==> config.mk <==
export PLATFORM = ihp-sg13g2
export DESIGN_NAME = qpsk_demod_flat
export DESIGN_NICKNAME = d
export VERILOG_FILES = /design/src/rtl/qpsk_demod_if.sv /design/src/rtl/qpsk_demod.sv /design/src/flat_wrapper.sv
export SDC_FILE = /design/constraint.sdc
export NUM_CORES = 1
export LEC_CHECK = 0
export BUFFER_PORTS_ARGS = -buffer_cell sg13g2_buf_2
export CAP_MARGIN = 10
export CELL_PAD_IN_SITES_DETAIL_PLACEMENT = 1
export CELL_PAD_IN_SITES_GLOBAL_PLACEMENT = 2
export CORE_AREA = 22 22 191 227
export CTS_CLUSTER_DIAMETER = 80
export DETAILED_ROUTE_END_ITERATION = 12
export DIE_AREA = 0 0 213 249
export PLACE_DENSITY = 0.8
export SLEW_MARGIN = 10
export SYNTH_ARGS = -nofsm -noshare
export SYNTH_HDL_FRONTEND = slang
export SYNTH_SLANG_ARGS = --single-unit
==> constraint.sdc <==
create_clock -name CLKin -period 2.1 [get_ports CLKin]
set_input_delay 0.21 -clock CLKin [delete_from_list [all_inputs] [get_ports CLKin]]
set_output_delay 0.21 -clock CLKin [all_outputs]
set_load 0.03 [all_outputs]
==> src/rtl/qpsk_demod_if.sv <==
// Sample-in / decision-out bundle between the ADC capture logic, the QPSK demodulator
// and the downstream bit sink.
interface qpsk_demod_if;
    logic [11:0] Sin;
    logic        SVin;
    logic        SYNCin;
    logic [1:0]  Symout;
    logic        SymValid;
    logic        Erase;
    logic        Dout;
    logic        DValid;
    logic        Locked;

    modport master (
        output Sin, SVin, SYNCin,
        input  Symout, SymValid, Erase, Dout, DValid, Locked
    );

    modport slave (
        input  Sin, SVin, SYNCin,
        output Symout, SymValid, Erase, Dout, DValid, Locked
    );
endinterface

==> src/rtl/qpsk_demod.sv <==
// QPSK demodulator: sign-reference I/Q correlation over one carrier cycle per symbol,
// sign slicing with an energy-based erasure flag, and a 2-bit serializer.
module qpsk_demod #(
    parameter int unsigned SPS    = 16,
    parameter int unsigned THRESH = 1024
) (
    input  logic         CLKin,
    input  logic         RESET,
    qpsk_demod_if.slave  bus
);

    localparam int unsigned KW = $clog2(SPS);
    localparam int unsigned AW = 13 + KW;
    localparam int unsigned EW = AW + 1;

    typedef enum logic {HUNT, TRACK} state_t;

    state_t                r_state,    w_state_nxt;
    logic [KW-1:0]         r_k,        w_k_nxt;
    logic signed [AW-1:0]  r_acc_i,    w_acc_i_nxt;
    logic signed [AW-1:0]  r_acc_q,    w_acc_q_nxt;
    logic signed [AW-1:0]  r_fin_i,    w_fin_i_nxt;
    logic signed [AW-1:0]  r_fin_q,    w_fin_q_nxt;
    logic                  r_dec_pend, w_dec_pend_nxt;
    logic [1:0]            r_sym,      w_sym_nxt;
    logic                  r_sym_valid, w_sym_valid_nxt;
    logic                  r_erase,    w_erase_nxt;
    logic                  r_dout,     w_dout_nxt;
    logic                  r_dvalid,   w_dvalid_nxt;
    logic                  r_ser_q,    w_ser_q_nxt;
    logic                  r_locked,   w_locked_nxt;

    logic signed [12:0]    w_s;
    logic signed [AW-1:0]  w_s_ext;
    logic                  w_cpos;
    logic                  w_spos;
    logic signed [AW-1:0]  w_term_i;
    logic signed [AW-1:0]  w_term_q;
    logic signed [AW-1:0]  w_sum_i;
    logic signed [AW-1:0]  w_sum_q;
    logic [AW-1:0]         w_abs_i;
    logic [AW-1:0]         w_abs_q;
    logic [EW-1:0]         w_mag;
    logic                  w_low;

    // Offset binary to two's complement: flipping the MSB subtracts midscale.
    assign w_s     = {~bus.Sin[11], ~bus.Sin[11], bus.Sin[10:0]};
    assign w_s_ext = AW'(w_s);

    // cref is +1 in the first and last quarter, sref in the first half.
    assign w_cpos   = (r_k[KW-1] == r_k[KW-2]);
    assign w_spos   = ~r_k[KW-1];
    assign w_term_i = w_cpos ? w_s_ext : -w_s_ext;
    assign w_term_q = w_spos ? w_s_ext : -w_s_ext;
    assign w_sum_i  = r_acc_i + w_term_i;
    assign w_sum_q  = r_acc_q + w_term_q;

    // Decision energy from the latched final accumulators.
    assign w_abs_i = r_fin_i[AW-1] ? $unsigned(-r_fin_i) : $unsigned(r_fin_i);
    assign w_abs_q = r_fin_q[AW-1] ? $unsigned(-r_fin_q) : $unsigned(r_fin_q);
    assign w_mag   = EW'(w_abs_i) + EW'(w_abs_q);
    assign w_low   = (w_mag < EW'(THRESH));

    // State register.
    always_ff @(posedge CLKin) begin
        if (RESET) begin
            r_state     <= HUNT;
            r_k         <= '0;
            r_acc_i     <= '0;
            r_acc_q     <= '0;
            r_fin_i     <= '0;
            r_fin_q     <= '0;
            r_dec_pend  <= 1'b0;
            r_sym       <= 2'b00;
            r_sym_valid <= 1'b0;
            r_erase     <= 1'b0;
            r_dout      <= 1'b0;
            r_dvalid    <= 1'b0;
            r_ser_q     <= 1'b0;
            r_locked    <= 1'b0;
        end else begin
            r_state     <= w_state_nxt;
            r_k         <= w_k_nxt;
            r_acc_i     <= w_acc_i_nxt;
            r_acc_q     <= w_acc_q_nxt;
            r_fin_i     <= w_fin_i_nxt;
            r_fin_q     <= w_fin_q_nxt;
            r_dec_pend  <= w_dec_pend_nxt;
            r_sym       <= w_sym_nxt;
            r_sym_valid <= w_sym_valid_nxt;
            r_erase     <= w_erase_nxt;
            r_dout      <= w_dout_nxt;
            r_dvalid    <= w_dvalid_nxt;
            r_ser_q     <= w_ser_q_nxt;
            r_locked    <= w_locked_nxt;
        end
    end

    // Next-state and output logic.
    always_comb begin
        w_state_nxt     = r_state;
        w_k_nxt         = r_k;
        w_acc_i_nxt     = r_acc_i;
        w_acc_q_nxt     = r_acc_q;
        w_fin_i_nxt     = r_fin_i;
        w_fin_q_nxt     = r_fin_q;
        w_dec_pend_nxt  = 1'b0;
        w_sym_nxt       = r_sym;
        w_sym_valid_nxt = 1'b0;
        w_erase_nxt     = r_erase;
        w_dout_nxt      = r_dout;
        w_dvalid_nxt    = 1'b0;
        w_ser_q_nxt     = 1'b0;
        w_locked_nxt    = r_locked;

        // Slice one cycle after the last sample so the next symbol can start immediately.
        if (r_dec_pend) begin
            w_sym_nxt       = {r_fin_i[AW-1], r_fin_q[AW-1]};
            w_sym_valid_nxt = 1'b1;
            w_erase_nxt     = w_low;
        end

        if (r_sym_valid) begin
            w_dout_nxt   = r_sym[1];
            w_dvalid_nxt = 1'b1;
            w_ser_q_nxt  = 1'b1;
        end else if (r_ser_q) begin
            w_dout_nxt   = r_sym[0];
            w_dvalid_nxt = 1'b1;
        end

        case (r_state)
            HUNT: begin
                if (bus.SVin && bus.SYNCin) begin
                    w_acc_i_nxt  = w_s_ext;
                    w_acc_q_nxt  = w_s_ext;
                    w_k_nxt      = KW'(1);
                    w_state_nxt  = TRACK;
                    w_locked_nxt = 1'b1;
                end
            end
            TRACK: begin
                if (bus.SVin) begin
                    if (bus.SYNCin && (r_k != '0)) begin
                        // Realign: drop the partial symbol, this sample is phase 0.
                        w_acc_i_nxt = w_s_ext;
                        w_acc_q_nxt = w_s_ext;
                        w_k_nxt     = KW'(1);
                    end else if (r_k == KW'(SPS - 1)) begin
                        w_fin_i_nxt    = w_sum_i;
                        w_fin_q_nxt    = w_sum_q;
                        w_dec_pend_nxt = 1'b1;
                        w_acc_i_nxt    = '0;
                        w_acc_q_nxt    = '0;
                        w_k_nxt        = '0;
                    end else begin
                        w_acc_i_nxt = w_sum_i;
                        w_acc_q_nxt = w_sum_q;
                        w_k_nxt     = r_k + KW'(1);
                    end
                end
            end
            default: begin
                w_state_nxt = HUNT;
            end
        endcase
    end

    assign bus.Symout   = r_sym;
    assign bus.SymValid = r_sym_valid;
    assign bus.Erase    = r_erase;
    assign bus.Dout     = r_dout;
    assign bus.DValid   = r_dvalid;
    assign bus.Locked   = r_locked;

endmodule

==> src/flat_wrapper.sv <==
// flat-port wrapper written by rule: the top's interface ports become plain ports
module qpsk_demod_flat 
#(
    parameter int unsigned SPS    = 16,
    parameter int unsigned THRESH = 1024
)
  (CLKin, RESET, bus_Sin, bus_SVin, bus_SYNCin, bus_Symout, bus_SymValid, bus_Erase, bus_Dout, bus_DValid, bus_Locked);
  qpsk_demod_if bus_i ();
  input  logic CLKin;
  input  logic RESET;
  input wire logic [$bits(bus_i.Sin)-1:0] bus_Sin;
  input wire logic [$bits(bus_i.SVin)-1:0] bus_SVin;
  input wire logic [$bits(bus_i.SYNCin)-1:0] bus_SYNCin;
  output wire logic [$bits(bus_i.Symout)-1:0] bus_Symout;
  output wire logic [$bits(bus_i.SymValid)-1:0] bus_SymValid;
  output wire logic [$bits(bus_i.Erase)-1:0] bus_Erase;
  output wire logic [$bits(bus_i.Dout)-1:0] bus_Dout;
  output wire logic [$bits(bus_i.DValid)-1:0] bus_DValid;
  output wire logic [$bits(bus_i.Locked)-1:0] bus_Locked;
  assign bus_i.Sin = bus_Sin;
  assign bus_i.SVin = bus_SVin;
  assign bus_i.SYNCin = bus_SYNCin;
  assign bus_Symout = bus_i.Symout;
  assign bus_SymValid = bus_i.SymValid;
  assign bus_Erase = bus_i.Erase;
  assign bus_Dout = bus_i.Dout;
  assign bus_DValid = bus_i.DValid;
  assign bus_Locked = bus_i.Locked;
  qpsk_demod #(.SPS(SPS), .THRESH(THRESH)) u_core (.CLKin(CLKin), .RESET(RESET), .bus(bus_i));
endmodule
==> summary.md, run 1 <==
| Metric | Value |
|---|---|
| Largest fanout of any net on the critical path | 7 |
| Crit path capture type | flip-flop |
| Kind of start point of the critical path | flip-flop |
| Final nets | 1,275 |
| Avg Vias per Cell | 5.77 |
| Clk pin slew, worst setup/hold paths | 0.03 ns |
| Number of global-route vias before repair | 7,585 |
| Leakage | 1.09 uW |
| Yosys top cell area share | 32.4% |
| Violated checks | max-fanout violations, negative setup slack |
| Routability-driven placement congestion ratio | 0.478 |
| Cells after Synth | 948 |
| Transition time at the pin with the least slew margin | 0.336 ns |
| Capturing element of the worst setup path | u_core.r_acc_q[14] |
| Worst-case vdd ir drop | 7310 uV |
| Total routed wirelength | 30,600 um |
| Per-instance average area after synthesis | 13.1 um^2 |
| Smallest hold slack | 0.123 ns |
| Beginning of the critical path | u_core.r_k[3] |
| Number of different library cells in the post-synthesis netlist | 33 |
| Class of the most critical hold timing path | in2reg |
| Crit-path most repeated cell | o21ai_1 |
| Crit path kind | reg2reg |
| Power per cell area | 290 nW/um^2 |
| Area of the core region | 34,400 um^2 |
| Slew Limit Headroom | 86.6% |
| Iteration count of the initial detailed-routing pass | 5 |
| Pin count of the biggest net entering global routing | 17 |
| #FFs+latches synth | 82 |
| Final setup violating endpoints | 32 |
| Worst flop-to-flop path endpoint | u_core.r_acc_q[14] |
| Flop-to-flop setup slack | -0.36 ns |
| Sequential element share of the synthesized area | 32.4% |
| Area of the die | 53,000 um^2 |
| # clock sinks | 82 |
| Bufs on Longest Clock Path | 2 |
| Total CTS buffers | 17 |
| Most used flip-flop cell after synthesis | dfrbpq_1 |
| Count of final hold-check violations | 0 |
| Sum of Metal4 wire segment lengths after detailed routing | 984 um |
| Detailed-placement wirelength estimate | 24,000 um |
| Die width | 213 um |
| Final routed wire length divided by cell count | 24.1 um |
| Number of antenna violations at the first check in global routing | 0 |
| Total area of sequential cells | 4020 um^2 |
| Final worst path period share | 117% |
| Result of the run | finished with violations |
| Total Neg Setup Slack | -6.47 ns |
| Residual DRC count | 0 |
| Area Overhead vs Synth | 29.8% |
| Post-placement setup slack | -0.396 ns |
| Clock latency on the worst-skew pair | 0.30 ns |
| R2R cell count | 18 |
| Worst Setup Slack, final | -0.362 ns |
| Antenna Nets Post-Route | 0 |
| GRT Overall Usage | 7.91% |
| Number of buffers added on ports | 22 |
| Top layer reached by signal wires | Metal4 |
| Count of warnings emitted by yosys | 1 |
| Max-capacitance violation count | 0 |
| Worst path max stage delay | 0.29 ns |
| I/O pin cnt | 23 |
| Synth top area cells | dfrbpq_1 (32%), xnor2_1 (8.4%), a21oi_1 (6.4%) |
| H-tree depth | 4 |
| Effective utilization at floorplan | 36.1% |
| Tapcell count | 0 |
| Setup repair after global routing missed its margin | yes |
| Peak Freq | 406 MHz |
| Critical Path, Cell by Cell | buf_8 -> buf_16 -> buf_8 -> buf_16 -> nand3b_1 -> a21oi_1 -> a221oi_1 -> o21ai_1 -> o21ai_1 -> a21o_1 -> a221oi_1 -> buf_2 -> o21ai_1 -> nand4_1 -> o21ai_1 -> buf_2 -> o21ai_1 -> a221oi_1 |
| Vias | 7,338 |
| Diodes inserted | 0 |
| CTS Root Cell | buf_8 |
| Floorplan row count | 54 |
| Metal3 routed WL | 12,500 um |
| Proportion of layout cells with a drive suffix above 1 | 13.5% |
| CTS tree | done |
| Time the worst path needs with I/O delays and setup | 2.46 ns |
| Setup skew after layout | 0.0124 ns |
| Violation count after the first detailed-route iteration | 394 |
| Post-synth top area cell | dfrbpq_1 |
| Area of the mapped netlist | 12,400 um^2 |
| Data required time at the worst endpoint | 2.26 ns |
| Combined area of the multi-input logic cells | 7620 um^2 |
| Worst reg2reg startpoint | u_core.r_k[3] |
| Filler cell count in the final layout | 2,587 |
| Arrival time reported for the critical path endpoint | 2.62 ns |
| Detailed-routing wirelength on Metal2 | 17,100 um |
| First-pass GRT wire length | 49,200 um |
| Pins over their fanout limit | 1 |
| Grt ovf | 0 |
| Height of the die | 249 um |
| Final Max Tran Viols | 0 |
| CP max stage cell | o21ai_1 |
==> through the flow <==
| stage | instance area, um^2 | util, % | instances | power [uW] |
|---|---|---|---|---|
| floorplan | 13100 | - | 1029 | 2640 |
| global placement | 14400 | 41.8 | 1195 | 2850 |
| detailed placement | 14400 | 41.8 | 1195 | 2860 |
| CTS | 15700 | 45.6 | 1262 | 4660 |
| global route | 16100 | 46.9 | 1271 | 4860 |
| finish | 16100 | 46.9 | 1271 | 4670 |
==> layer usage <==
metal | vias up | GRT usage, %
Metal1 | 3879 | -
Metal2 | 3332 | 20.9
Metal3 | 127 | 11.5
Metal4 | 0 | 0.378
Metal5 | - | 0
==> area by class of cell <==
class                   count  share of cell area (%)
multi-input cells         731                    47.3
inverters                  48                    1.70
flip-flops and latches     82                    25.0
repair buffers            297                    17.3
clock inverters            14                   0.473
clock buffers              17                    4.65
tie cells                  82                    3.69
==> critical path, delay by kind of cell, from the launching register on <==
family / cells / cell delay [ns]
compound gates: 10 / 1.33
buf+inv: 6 / 0.57
simple gates: 2 / 0.21
flops: 1 / 0.20
==> flip-flops by register name, indices dropped and copies added, names as in the netlist <==
name	cells
u_core.bus.Locked	1
u_core.r_acc_i	17
u_core.bus.DValid	1
u_core.bus.Symout	2
u_core.r_state	1
u_core.bus.Erase	1
u_core.bus.SymValid	1
u_core.r_dec_pend	1
u_core.r_acc_q	17
u_core.r_fin_i	17
u_core.bus.Dout	1
u_core.r_fin_q	17
u_core.r_ser_q	1
u_core.r_k	4
==> report_power, final <==
part / switching [uW] / internal, uW
clock network: 587 / 1160
logic: 396 / 305
registers: 43.1 / 2180
total: 1030 / 3650
==> worst min path at each step <==
stage | from | end | slack (ns) | cells past startpoint
floorplan | u_core.r_fin_q[13] | u_core.r_fin_q[13] | 0.28 | 2
global placement | u_core.bus.Locked | u_core.bus.Locked | 0.28 | 2
detailed placement | u_core.bus.Locked | u_core.bus.Locked | 0.29 | 2
CTS | bus_SYNCin | u_core.r_state | 0.10 | 3
global route | bus_SYNCin | u_core.r_state | 0.09 | 3
finish | bus_SYNCin | u_core.r_state | 0.12 | 3
==> layout by cell type (no fill, tap or decap), types with 38 or more instances in the layout <==
cell type and count:
o21ai_1 82, xnor2_1 72, nor2_1 100, tiehi 82, inv_1 61, buf_2 71
nand2_1 80, a21oi_1 71, nor3_1 38, dfrbpq_1 80, buf_1 200
==> what timing repair did <==
item,4_1_cts,5_1_grt
hold buffers,0,0
resized for setup,30,71
pin swaps,59,68
setup buffers,36,26
setup endpoints to repair,34,45
==> cell families after synthesis <==
logic type | count (synthesis) | synth area share, %
other | 1 | 0.0585
buffers and inverters | 134 | 8.20
DFF | 82 | 32.4
muxes | 16 | 2.34
xor gates and xnor gates | 90 | 10.5
and+or+nand+nor | 391 | 27.5
AOI/OAI and AO/OA | 234 | 19.0
==> synthesized netlist by cell type, types with 10 or more instances <==
master / count
o21ai_1: 82
a21o_1: 14
a21oi_1: 88
a22oi_1: 23
xor2_1: 18
nor4_1: 12
a221oi_1: 27
dfrbpq_1: 82
buf_1: 70
and2_1: 17
nor2b_1: 14
inv_1: 48
nand3_1: 33
nand3b_1: 10
xnor2_1: 72
nand4_1: 11
mux2_1: 16
nor3_1: 42
nand2b_1: 14
nor2_1: 109
nand2_1: 91
or2_1: 11
Note: power is estimated with default switching activity, not from simulation.
==> run 2: changes to the inputs <==
--- a/config.mk
+++ b/config.mk
@@ -14,6 +14,7 @@
 export DETAILED_ROUTE_END_ITERATION = 12
 export DIE_AREA = 0 0 213 249
 export PLACE_DENSITY = 0.8
+export SETUP_SLACK_MARGIN = 0.02
 export SLEW_MARGIN = 10
 export SYNTH_ARGS = -nofsm -noshare
 export SYNTH_HDL_FRONTEND = slang
==> summary.md, run 2 (synthesis gave the netlist of run 1 again) <==
| Metric | Value |
|---|---|
| Effective utilization at floorplan | 36.1% |
| Worst Setup Slack, final | -0.270 ns |
| Detailed-placement wirelength estimate | 23,400 um |
| Height of the die | 249 um |
| Final setup violating endpoints | 34 |
| Peak Freq | 422 MHz |
| Start point of the worst hold path | RESET |
| Final nets | 1,263 |
| Number of buffers inserted for hold repair after clock tree synthesis | 0 |
| Die width | 213 um |
| Leakage | 1.11 uW |
| Total chip power | 4630 uW |
| Detailed-routing wirelength on Metal2 | 16,600 um |
| Number of buffers added on ports | 22 |
| Power per cell area | 294 nW/um^2 |
| Bufs on Longest Clock Path | 2 |
| Pin count of the biggest net entering global routing | 17 |
| Antenna Nets Post-Route | 0 |
| Area of all placed cells without fillers | 15,800 um^2 |
| Commonest non-fill, non-tap cell in the layout | buf_1 |
| Setup skew after layout | 0.0161 ns |
| Number of cells traversed by the worst hold path | 2 |
| Arrival time reported for the critical path endpoint | 2.53 ns |
| Final cell count without fillers | 1,259 |
| Transition time at the pin with the least slew margin | 0.401 ns |
| Area of the die | 53,000 um^2 |
| GRT Overall Usage | 7.56% |
| Residual DRC count | 0 |
| First-pass GRT wire length | 47,300 um |
| Total area of sequential cells | 4020 um^2 |
| Critical Path, Cell by Cell | buf_8 -> buf_4 -> buf_8 -> xor2_1 -> nand3_1 -> nand3_1 -> buf_1 -> a21o_1 -> a21oi_2 -> a21o_1 -> a221oi_1 -> buf_2 -> o21ai_1 -> buf_2 -> buf_2 -> buf_1 -> a21o_1 -> o21ai_1 -> o21ai_1 -> a221oi_1 |
| Metal3 routed WL | 12,100 um |
| Violation count after the first detailed-route iteration | 348 |
| Worst reg2reg startpoint | u_core.r_k[3] |
| Post-placement setup slack | -0.314 ns |
| Class of the most critical hold timing path | in2reg |
| Result of the run | finished with violations |
| CTS tree | done |
| Cell Count Post-Placement | 1,190 |
| Slew Limit Headroom | 84.0% |
| Total routed wirelength | 29,500 um |
| Crit path kind | reg2reg |
| CTS Root Cell | buf_8 |
| Dominant delay contributor by cell family on the critical path | compound AO/OA/AOI/OAI gates |
| Floorplan row count | 54 |
| Worst path max stage delay | 0.19 ns |
| # clock sinks | 82 |
| Iteration count of the initial detailed-routing pass | 5 |
| R2R cell count | 20 |
| Smallest hold slack | 0.100 ns |
| Diodes inserted | 0 |
| End point of the worst hold path | u_core.bus.Symout[0] |
| Final worst path period share | 113% |
| Data required time at the worst endpoint | 2.26 ns |
| Kind of start point of the critical path | flip-flop |
| Total CTS buffers | 17 |
| Number of antenna violations at the first check in global routing | 0 |
| Worst path bufs/invs | 8 |
| Area of the core region | 34,400 um^2 |
| Final Max Tran Viols | 0 |
| Most used cells in the layout excluding fill and tap cells | buf_1 (210), nor2_1 (103), o21ai_1 (82), tiehi (82) |
| Count of final hold-check violations | 0 |
| CP max stage cell | dfrbpq_2 |
| Routability-driven placement congestion ratio | 0.478 |
| Setup repair after global routing missed its margin | yes |
| Worst flop-to-flop path endpoint | u_core.r_acc_q[14] |
| Filler cell count in the final layout | 2,579 |
| Clock latency on the worst-skew pair | 0.30 ns |
| Sum of Metal4 wire segment lengths after detailed routing | 712 um |
| Max-capacitance violation count | 0 |
| Violated checks | max-fanout violations, negative setup slack |
| Time the worst path needs with I/O delays and setup | 2.37 ns |
| Largest fanout of any net on the critical path | 6 |
| Avg Vias per Cell | 5.74 |
| Vias | 7,228 |
| Tapcell count | 0 |
| Crit path capture type | flip-flop |
| Flop-to-flop setup slack | -0.27 ns |
| Proportion of layout cells with a drive suffix above 1 | 11.4% |
| Final routed wire length divided by cell count | 23.4 um |
| H-tree depth | 4 |
| Number of global-route vias before repair | 7,639 |
| Grt ovf | 0 |
| Pins over their fanout limit | 1 |
| Clk pin slew, worst setup/hold paths | 0.03 ns |
| Combined area of the multi-input logic cells | 7610 um^2 |
| Area Overhead vs Synth | 27.0% |
| I/O pin cnt | 23 |
| Worst-case vdd ir drop | 4590 uV |
| Placed cell area | 14,300 um^2 |
-- run 2: cell count changes in the layout (fill, tap and decap cells not counted), sizes merged --
cell  change
buf      -12
-- run 2: final cells by class --
cell class	instances	area share, %
multi-input combinational	731	48.3
timing repair buffer	285	15.5
sequential	82	25.5
tie	82	3.78
clock inverter	14	0.483
inverter	48	1.67
clock buffer	17	4.75
-- run 2: worst max path at each step --
| stage | cells past startpoint | slack, ns | to | start |
|---|---|---|---|---|
| after global placement | 16 | -0.26 | u_core.r_fin_i[14] | bus_Sin[1] |
| after CTS | 17 | -0.21 | u_core.r_acc_i[12] | u_core.r_k[3] |
| after global routing | 17 | -0.48 | u_core.r_acc_i[12] | u_core.r_k[3] |
| after detailed placement | 16 | -0.31 | u_core.r_acc_q[16] | bus_Sin[1] |
| after floorplan | 15 | -0.13 | u_core.r_acc_i[16] | u_core.r_k[3] |
| final | 20 | -0.27 | u_core.r_acc_q[14] | u_core.r_k[3] |
-- run 2: where the power goes --
group	internal, uW	switching, uW
logic	296	394
registers	2180	40.1
clock network	1160	557
-- run 2: per-stage QoR --
stage          utilization [%]  TNS (ns)
6_report                  45.8     -5.47
5_1_grt                   45.8    -13.81
4_1_cts                   44.8     -3.71
3_5_place_dp              41.6     -7.06
3_3_place_gp              41.6     -5.09
2_1_floorplan                -    -0.975
-- run 2: metal layers --
layer   vias up  part of all wire [%]  GRT usage, %
Metal1     3851                     -             -
Metal2     3262                    56          19.8
Metal3      115                    41          11.4
Metal4        0                   2.4         0.101
Metal5        -                     0             0
-- run 2: what timing repair did --
action / 4_1_cts / 5_1_grt
gates resized for setup: 13 / 57
setup endpoints to repair: 34 / 52
setup buffers: 33 / 26
pin swaps: 44 / 61
==> run 3: changes to the inputs <==
--- a/config.mk
+++ b/config.mk
@@ -7,13 +7,11 @@
 export LEC_CHECK = 0
 export BUFFER_PORTS_ARGS = -buffer_cell sg13g2_buf_2
 export CAP_MARGIN = 10
-export CELL_PAD_IN_SITES_DETAIL_PLACEMENT = 1
-export CELL_PAD_IN_SITES_GLOBAL_PLACEMENT = 2
-export CORE_AREA = 22 22 191 227
+export CORE_AREA = 24 24 177 210
 export CTS_CLUSTER_DIAMETER = 80
 export DETAILED_ROUTE_END_ITERATION = 12
-export DIE_AREA = 0 0 213 249
-export PLACE_DENSITY = 0.8
+export DIE_AREA = 0 0 201 234
+export PLACE_DENSITY = 0.65
 export SETUP_SLACK_MARGIN = 0.02
 export SLEW_MARGIN = 10
 export SYNTH_ARGS = -nofsm -noshare
==> summary.md, run 3 (synthesis gave the netlist of run 1 again) <==
| Metric | Value |
|---|---|
| Result of the run | finished with violations |
| Violated checks | max-fanout violations, negative setup slack |
| GRT Overall Usage | 7.84% |
| Number of buffers added on ports | 22 |
| Sum of Metal4 wire segment lengths after detailed routing | 1040 um |
| Data required time at the worst endpoint | 2.27 ns |
| Flop-to-flop setup slack | -0.20 ns |
| Routability-driven placement congestion ratio | 0.497 |
| Post-placement setup slack | -0.314 ns |
| Diodes inserted | 0 |
| Number of global-route vias before repair | 7,017 |
| Violation count after the first detailed-route iteration | 428 |
| Arrival time reported for the critical path endpoint | 2.47 ns |
| Detailed-routing wirelength on Metal2 | 14,800 um |
| Area of the core region | 27,700 um^2 |
| Grt ovf | 0 |
| Most used cells in the layout excluding fill and tap cells | buf_1 (202), nor2_1 (98), nand2_1 (82), o21ai_1 (82), tiehi (82) |
| Worst flop-to-flop path endpoint | u_core.r_acc_i[14] |
| Final setup violating endpoints | 26 |
| Total routed wirelength | 27,400 um |
| Clock latency on the worst-skew pair | 0.30 ns |
| Residual DRC count | 0 |
| Iteration count of the initial detailed-routing pass | 4 |
| Floorplan row count | 48 |
| Grt peak-use layer | Metal2 |
| Area Overhead vs Synth | 26.1% |
| Final routed wire length divided by cell count | 22.0 um |
| Antenna Nets Post-Route | 0 |
| Number of antenna violations at the first check in global routing | 0 |
| Slew Limit Headroom | 80.6% |
| Avg Vias per Cell | 5.80 |
| Final Max Tran Viols | 0 |
| R2R cell count | 17 |
| Capturing element of the worst setup path | u_core.r_acc_i[14] |
| Global routing Metal2 resource utilization | 19.8% |
| Smallest hold slack | 0.105 ns |
| Total chip power | 4620 uW |
| Clk pin slew, worst setup/hold paths | 0.03 ns |
| Pins over their fanout limit | 1 |
| Vias | 7,233 |
| H-tree depth | 4 |
| Worst Setup Slack, final | -0.200 ns |
| Max-capacitance violation count | 0 |
| Effective utilization at floorplan | 44.8% |
| Detailed-placement wirelength estimate | 21,300 um |
| Total area of sequential cells | 4020 um^2 |
| I/O pin cnt | 23 |
| Commonest non-fill, non-tap cell in the layout | buf_1 |
| Cell Count Post-Placement | 1,177 |
| Final nets | 1,252 |
| Largest fanout of any net on the critical path | 8 |
| Final worst path period share | 110% |
| CTS tree | done |
| Pin count of the biggest net entering global routing | 17 |
| Combined area of the multi-input logic cells | 7590 um^2 |
| Kind of start point of the critical path | flip-flop |
| Routing usage on Metal3 | 12.1% |
| Setup repair after global routing missed its margin | yes |
| Metal3 routed WL | 11,500 um |
| Peak Freq | 435 MHz |
| Worst-case vdd ir drop | 5260 uV |
| Height of the die | 234 um |
| Metal4 capacity usage during global routing | 0.215% |
| Transition time at the pin with the least slew margin | 0.485 ns |
| CTS Root Cell | buf_8 |
| Time the worst path needs with I/O delays and setup | 2.30 ns |
| Area of the die | 47,000 um^2 |
| Tapcell count | 0 |
| Power per cell area | 295 nW/um^2 |
| # clock sinks | 82 |
| Worst reg2reg startpoint | u_core.r_k[3] |
| Crit path capture type | flip-flop |
| Filler cell count in the final layout | 1,685 |
| Final cell count without fillers | 1,248 |
| Die width | 201 um |
| Leakage | 0.809 uW |
| Beginning of the critical path | u_core.r_k[3] |
| Class of the most critical hold timing path | in2reg |
| Total CTS buffers | 17 |
| Bufs on Longest Clock Path | 2 |
| Crit path kind | reg2reg |
| First-pass GRT wire length | 43,400 um |
| Setup skew after layout | 0.00602 ns |
| Proportion of layout cells with a drive suffix above 1 | 11.3% |
| Count of final hold-check violations | 0 |
[run 3: cell types whose count changed in the layout (fill, tap and decap cells not counted), moves of 2 or more]
cell / before / now
buf_4: 5 / 3
nor4_2: 9 / 6
buf_16: 16 / 18
buf_2: 55 / 57
nor2_1: 103 / 98
nand2_2: 11 / 9
buf_1: 210 / 202
nand2_1: 80 / 82
buf_8: 16 / 11
nor4_1: 6 / 9
nor2_2: 7 / 12
[run 3: how the worst min path moves through the flow]
stage | cells past startpoint | end | start
2_1_floorplan | 2 | u_core.r_fin_q[13] | u_core.r_fin_q[13]
3_3_place_gp | 2 | u_core.bus.Locked | u_core.bus.Locked
3_5_place_dp | 2 | u_core.bus.Locked | u_core.bus.Locked
4_1_cts | 2 | u_core.r_fin_q[11] | RESET
5_1_grt | 2 | u_core.r_fin_q[11] | RESET
6_report | 2 | u_core.r_fin_q[11] | RESET
[run 3: metal layers]
layer   share of wire, %  vias up
Metal5            0.0036        -
Metal4               3.8        2
Metal3                42      184
Metal2                54     3217
Metal1                 -     3830
[run 3: cell type report]
cell class	count	area share, %
multi-input combinational	731	48.5
sequential	82	25.7
timing repair buffer	274	15.0
clock buffer	17	4.79
tie	82	3.80
inverter	48	1.70
clock inverter	14	0.487
[run 3: power by group]
group	switching, uW	internal [uW]
clock	565	1160
sequential	40.8	2180
combinational	382	288
total	989	3630
[run 3: timing repair]
item	CTS	global route
setup buffers	24	22
gates resized for setup	23	52
hold buffers	0	0
pin swaps	39	53
endpoints found under the setup margin	32	57
[run 3: worst max-delay path: stages, from the launching register on]
cell and delay, ns:
dfrbpq_2 0.19, xnor2_1 0.12, buf_8 0.11, nor4_1 0.16
nor3_1 0.09, o21ai_1 0.14, a221oi_1 0.12, buf_2 0.12
a221oi_1 0.18, buf_1 0.12, nor4_2 0.04, a21o_1 0.12
o21ai_1 0.12, buf_8 0.12, buf_1 0.08, mux2_1 0.17
xnor2_1 0.10, a21oi_1 0.08
[run 3: per-stage QoR]
stage,cell area [um^2],utilization (%),setup TNS (ns)
floorplan,13100,-,-0.975
global placement,14100,51.0,-6.10
detailed placement,14100,51.0,-6.38
CTS,15200,55.0,-3.36
global route,15700,56.5,-10.59
finish,15700,56.5,-3.71
